**src/rtl/reg_file_scoreboard.sv**
```systemverilog
// rtl/reg_file_scoreboard.sv - multi-port register file with busy scoreboard and write-to-read bypass
//
// Purpose: NUM_READ synchronous operand read ports, one write port and a debug read
// port over 2**ADDR_WIDTH registers. A per-register busy bit is set by a reservation
// and cleared by the matching writeback. Each read port reports its operand's busy
// state as seen after the current edge's updates.
//
// Ports:
//   clock, reset          rising-edge clock; asynchronous active-high reset
//   write_enable/_address/write_data_in   writeback port (clears busy)
//   reserve_enable/_address               marks a register busy
//   read_address          packed NUM_READ addresses, slice k = [k*ADDR_WIDTH +: ADDR_WIDTH]
//   data_out, data_busy   registered read data (bypassed) and busy flag per port
//   read_address_debug, data_out_debug    registered debug read, pre-write value
//   busy_vector           live scoreboard, bit i = register i busy
module reg_file_scoreboard #(
  parameter int DATA_WIDTH     = 32,
  parameter int ADDR_WIDTH     = 5,
  parameter int NUM_READ       = 3,
  parameter int ZERO_REG       = 1,
  parameter int RESET_TO_INDEX = 1
) (
  input  logic                           clock,
  input  logic                           reset,
  input  logic                           write_enable,
  input  logic [ADDR_WIDTH-1:0]          write_address,
  input  logic [DATA_WIDTH-1:0]          write_data_in,
  input  logic                           reserve_enable,
  input  logic [ADDR_WIDTH-1:0]          reserve_address,
  input  logic [NUM_READ*ADDR_WIDTH-1:0] read_address,
  output logic [NUM_READ*DATA_WIDTH-1:0] data_out,
  output logic [NUM_READ-1:0]            data_busy,
  input  logic [ADDR_WIDTH-1:0]          read_address_debug,
  output logic [DATA_WIDTH-1:0]          data_out_debug,
  output logic [2**ADDR_WIDTH-1:0]       busy_vector
);

  localparam int NUM_REGS = 2**ADDR_WIDTH;

  logic [DATA_WIDTH-1:0]          regs [NUM_REGS];
  logic [NUM_REGS-1:0]            busy;
  logic [NUM_REGS-1:0]            busy_next;
  logic                           write_ok;
  logic                           reserve_ok;
  logic [NUM_READ*DATA_WIDTH-1:0] read_data_next;
  logic [NUM_READ-1:0]            read_busy_next;

  // Register i resets to i (truncated to DATA_WIDTH) or to zero; r0 stays zero when hardwired.
  function automatic logic [DATA_WIDTH-1:0] reset_value(input int idx);
    if ((ZERO_REG != 0 && idx == 0) || RESET_TO_INDEX == 0)
      return '0;
    return DATA_WIDTH'($unsigned(idx));
  endfunction

  // Accesses to a hardwired r0 are dropped before they reach any state.
  assign write_ok   = write_enable   && !(ZERO_REG != 0 && write_address   == '0);
  assign reserve_ok = reserve_enable && !(ZERO_REG != 0 && reserve_address == '0);

  // Reservation is applied after the write clear so a same-address reserve wins.
  always_comb begin
    busy_next = busy;
    if (write_ok)
      busy_next[write_address] = 1'b0;
    if (reserve_ok)
      busy_next[reserve_address] = 1'b1;
  end

  for (genvar k = 0; k < NUM_READ; k++) begin : g_read
    logic [ADDR_WIDTH-1:0] addr;
    logic                  zero_hit;

    assign addr     = read_address[k*ADDR_WIDTH +: ADDR_WIDTH];
    assign zero_hit = (ZERO_REG != 0) && (addr == '0);

    assign read_data_next[k*DATA_WIDTH +: DATA_WIDTH] =
      zero_hit                              ? '0            :
      (write_ok && write_address == addr)   ? write_data_in :
                                              regs[addr];
    assign read_busy_next[k] = zero_hit ? 1'b0 : busy_next[addr];
  end

  always_ff @(posedge clock or posedge reset) begin
    if (reset) begin
      for (int i = 0; i < NUM_REGS; i++)
        regs[i] <= reset_value(i);
      busy           <= '0;
      data_out       <= '0;
      data_busy      <= '0;
      data_out_debug <= '0;
    end else begin
      if (write_ok)
        regs[write_address] <= write_data_in;
      busy           <= busy_next;
      data_out       <= read_data_next;
      data_busy      <= read_busy_next;
      // Debug view deliberately shows the pre-write contents.
      data_out_debug <= regs[read_address_debug];
    end
  end

  assign busy_vector = busy;

endmodule

```
**config.mk**
```make
export PLATFORM = ihp-sg13g2
export DESIGN_NAME = reg_file_scoreboard
export DESIGN_NICKNAME = d
export VERILOG_FILES = /design/src/rtl/reg_file_scoreboard.sv
export SDC_FILE = /design/constraint.sdc
export NUM_CORES = 2
export LEC_CHECK = 0
export BUFFER_PORTS_ARGS = -buffer_cell sg13g2_buf_2
export CAP_MARGIN = 15
export CELL_PAD_IN_SITES_DETAIL_PLACEMENT = 1
export CELL_PAD_IN_SITES_GLOBAL_PLACEMENT = 2
export CORE_MARGIN = 35
export CORE_UTILIZATION = 50
export CTS_CLUSTER_DIAMETER = 200
export DETAILED_ROUTE_END_ITERATION = 7
export PLACE_DENSITY_LB_ADDON = 0.2
export SYNTH_ARGS = -nofsm -noshare
export SYNTH_HDL_FRONTEND = slang
export SYNTH_SLANG_ARGS = --single-unit
export TNS_END_PERCENT = 50
```
**constraint.sdc**
```tcl
create_clock -name clock -period 49.8 [get_ports clock]
set_input_delay 4.98 -clock clock [delete_from_list [all_inputs] [get_ports clock]]
set_output_delay 4.98 -clock clock [all_outputs]
set_load 0.05 [all_outputs]
```
== After elaboration in Yosys (flattened, before gate mapping) ==
Index checks and enable logic that the tools add are counted.
Word-level totals
  register bits after elaboration: 1187
  output and inout port bits: 163
  word-level logic and storage cells: 111
Cells by class
  $lt $le $gt $ge: 13
  equal/unequal tests: 3
  muxes and demuxes: 36
  bitwise gates (word level): 8
  reduce and logical (&&, ||, !) cells: 15
Operator list (number)
  $bwmux 1024: 1
  $bmux 32 s5: 4
  $mux 32: 17
  $demux 32 s5: 1
  $and 32x32->32: 1
  $not 32->32: 1
  $or 32x32->32: 1
  $ge 6x6->1 const B: 5
  $lt 5x6->1 const B: 5
  $not 5->6: 5
  $logic_not 5->1: 5
  $bmux 1 s5: 3
  $eq 5x5->1: 3
  $demux 1 s5: 2
  $ge 5x1->1 const B: 2
  $logic_and 1x1->1: 8
  $mux 1: 8
  $lt 6x1->1 const B: 1
  $logic_not 1->1: 2

== Longest topological paths before layout ==
  depth after elaboration: 12
  gate-level depth with buffers: 12

== Least setup slack after synthesis ==
No wires, ideal clock.
  path type: input-to-reg
  start point: input read_address[0]
  end point: register data_out[17]
  library setup time: 122 ps
  arrival: 6064 ps
  data required time: 49678 ps
  path slack: 43614 ps
  stages on the path: 7
  path through: buf_4 > buf_4 > buf_2 > mux4_1 > mux2_1 > mux4_1 > mux2_1
Between the ends
  cells in the longest elaborated chain, start to end: 6
  elaborated cells between the ends (all ways): 9
Ends and longest elaborated chain
  start: declaration: line 30  | input logic [NUM_READ*ADDR_WIDTH-1:0] read_address,
  $not 5->6 (implied by the code): line 78  | regs[addr];
  $bmux 32 s5: line 78
  $mux 32 (implied by the code) (2 in a row): line 78
  $mux 32: line 77  | (write_ok && write_address == addr) ? write_data_in :
  $mux 32 (*): line 76  | zero_hit ? '0 :
  net read_data_next[17]: line 45  | logic [NUM_READ*DATA_WIDTH-1:0] read_data_next;
  end signal: assignment: line 94  | data_out <= read_data_next;
  end: declaration: line 31  | output logic [NUM_READ*DATA_WIDTH-1:0] data_out,
Mark *: on every way through the listed nets, which the timed path passes. The rest lies on a longest branch. The select of a mux whose other input is x is not followed.
A chain may end at the register's enable or synchronous reset.

== Worst setup path after layout ==
  start point: input read_address[5]
  end point: register data_out[55]
Same word-level chain as after synthesis.

==> results.py <==
metrics = {
    "detailed_routing": {
        "vias_per_cell": 8.85,
        "num_vias": 55100,
        "first_pass_iters": 5,
        "wl_per_cell_um": 67.7,
        "drc": 0,
        "ant_nets": 0,
        "drt_iter0_drc": 4100,
        "wirelength_mm": 421,
    },
    "timing": {
        "final-setup-viol-count": 0,
        "max_slew_margin_pct": 48.7,
        "drv_fanout": 1,
        "max_clock_freq_ghz": 0.121,
        "final.period_utilization_pct": 16.6,
        "slew_viol_final": 0,
        "fin_crit_ns": 8.28,
        "fin_tns_setup_ns": 0,
        "finalHoldViolations": 0,
        "rsz0062_at_grt": "no",
        "skew_ns": 0.0238,
        "worst_slew_pin_slew_ns": 1.29,
    },
    "synthesis": {
        "ys_warn_count": 1,
        "ys_top_cells_by_count": "1340 x mux2_1, 1252 x buf_1, 1154 x dfrbpq_1, 1031 x mux4_1, 293 x buf_2",
        "synthFlopType": "dfrbpq_1",
        "synth_top_area_share_pct": 38.9,
        "syn-num-nets": 6510,
        "yosysMostFrequentCell": "mux2_1",
        "yosysSeqAreaShare_pct": 38.9,
        "synth_cell_types": 38,
        "yosysTopAreaCell": "dfrbpq_1",
        "syn_avg_cell_area_um2": 22.5,
        "synth.ff_latch_count": 1154,
        "syn_inst": 6444,
        "synth.area.top_cells": "dfrbpq_1 39%, mux4_1 27%, mux2_1 17%",
        "synthesis.area_um2": 145000,
    },
    "flow_run": {
        "drv_cap": 0,
    },
    "worst_setup_path": {
        "r2r-end": "data_out[93]",
        "crit_family": "buffers and inverters",
        "cp.required_ns": 50.12,
        "r2r_slack_ns": 48.20,
        "cpMostUsedCell": "buf_1",
        "arrival_ns": 8.60,
        "cp_cell_sequence": "buf_2 -> buf_1 -> buf_1 -> buf_1 -> buf_1 -> buf_1 -> buf_1 -> buf_1 -> buf_1 -> mux4_1 -> mux2_1 -> mux4_1 -> mux2_1",
        "startpoint_type": "input pin",
        "critPathBufInv": 9,
        "crit_start": "read_address[5]",
        "worstPathMaxFanout": 8,
        "crit_type": "input pin to register",
        "r2r_cells": 5,
        "cp-end-kind": "register",
        "crit_path_end": "data_out[55]",
        "slowest_stage": "buf_1",
        "slowest_delay_ns": 0.42,
        "path_depth": 13,
        "r2r_start": "regs[285]",
    },
    "pwr": {
        "powerDensity_nw_per_um2": 21.3,
        "power.leakage_nw": 9280,
        "ir_drop_mv": 0.282,
    },
    "placed_design": {
        "place_congestion": 0.533,
        "hpwl_mm": 319,
        "port_buffers": 227,
    },
    "global_route": {
        "grt_max_degree": 17,
        "gr-total-overflow": 0,
        "grt_pass1_wl_mm": 573,
        "antenna_found_initial": 11,
        "grt_use_total_pct": 14.1,
        "grt_pass1_vias": 56600,
    },
    "cts": {
        "clk_latency_ns": 0.44,
        "cts_buffers": 194,
        "cts_setup_buffers": 0,
        "path_clk_slew_ns": 0.03,
        "cts-root-buf": "buf_16",
        "cts_hold_buffers": 0,
        "cts_sinks": 1154,
        "cts_tree": "built",
        "cts_max_path_buffers": 4,
        "cts-resized-gates": 0,
        "cts-htree-levels": 5,
    },
    "floorplanning": {
        "dieWidth_um": 609,
        "initial_core_util_pct": 50.6,
        "ioPinCount": 229,
        "rows": 141,
        "coreArea_um2": 287000,
        "die_y_um": 609,
        "die-area_um2": 371000,
        "n_tap_cell": 0,
    },
    "final_layout": {
        "nNetsFinal": 6268,
        "drive_gt1_share_pct": 7.29,
        "regArea_um2": 56500,
        "syn2layout_area_growth_pct": 3.37,
        "post-route-util_pct": 52.3,
        "multi_input_area_um2": 74000,
        "fillers": 16100,
    },
    "run_status": {
        "status": "finished, violations left",
        "violations": "max-fanout violations",
    },
    "hold_path": {
        "hold_class": "register to register",
    },
}
[placed cells by master, fill, tap and decap left out, types with 4 or more instances in the layout]
| cell | instances |
|---|---|
| o21ai_1 | 174 |
| nand2_1 | 177 |
| nor3_1 | 21 |
| antennanp | 4 |
| inv_1 | 101 |
| nand2b_1 | 16 |
| mux4_1 | 1031 |
| buf_16 | 209 |
| xnor2_1 | 9 |
| nor2_1 | 139 |
| nand4_1 | 15 |
| nor2b_1 | 19 |
| nand3_1 | 39 |
| and2_1 | 88 |
| nor2b_2 | 5 |
| a21oi_1 | 207 |
| mux2_1 | 1340 |
| a22oi_1 | 151 |
| buf_2 | 228 |
| dfrbpq_1 | 1154 |
| buf_1 | 1022 |
| a221oi_1 | 37 |
| xor2_1 | 6 |
[worst register-to-register path, delay by kind of cell (launching register included)]
| family | cells | stage delay [ns] |
|---|---|---|
| flops | 1 | 0.23 |
| simple gates | 1 | 0.10 |
| compound gates | 2 | 0.51 |
| mux | 2 | 0.47 |
[stage by stage]
stage / instance area [µm²] / power, mW / hold WS, ns / worst slack [ns] / std cells
after global placement: 141000 / 2.25 / 0.274 / 41.13 / 6006
after detailed placement: 141000 / 2.26 / 0.279 / 41.12 / 6006
after global routing: 150000 / 3.27 / 0.302 / 41.51 / 6218
after floorplan: 145000 / 2.22 / 0.263 / 25.30 / 6444
final: 150000 / 3.20 / 0.289 / 41.52 / 6221
after CTS: 150000 / 3.18 / 0.286 / 41.67 / 6217
[final cells by class]
cell class | instances | area share [%]
clock inverter | 2 | 0.0121
tie | 1 | 0.00484
timing repair buffer | 1250 | 6.32
antenna | 4 | 0.0145
inverter | 102 | 0.371
clock buffer | 209 | 6.32
multi-input combinational | 3499 | 49.3
sequential | 1154 | 37.7
[power breakdown]
part	switching (mW)	internal [mW]
clock	0.314	0.611
sequential	0.155	1.50
combinational	0.277	0.333
[sequential cells by signal (all words and copies together), names as in the netlist]
| name | count |
|---|---|
| data_out | 96 |
| data_busy | 3 |
| busy_vector | 31 |
| regs | 992 |
| data_out_debug | 32 |
[routing by layer]
layer   global-route usage (%)  routed length (µm)  up-vias
Metal5                  0.0624                1120        -
Metal4                   0.345               15800       36
Metal3                    23.9              197000     1782
Metal2                    32.8              207000    28400
Metal1                       -                   -    24900
[how the worst min path moves through the flow]
stage	cells after the start	startpoint	end	slack, ns
detailed placement	2	regs[66]	regs[66]	0.28
CTS	2	regs[66]	regs[66]	0.29
global route	2	regs[514]	regs[514]	0.30
floorplan	2	regs[0]	regs[0]	0.26
finish	2	regs[514]	regs[514]	0.29
global placement	2	regs[0]	regs[0]	0.27
[kinds of logic after synthesis]
family / after synthesis / share of synthesized area, %
other cells: 1 / 0.00500
simple gates: 541 / 3.07
mux: 2371 / 43.8
compound gates: 572 / 3.91
buf+inv: 1790 / 10.1
flops: 1154 / 38.9
xor+xnor: 15 / 0.150
Note: power is estimated with default switching activity, not from simulation.
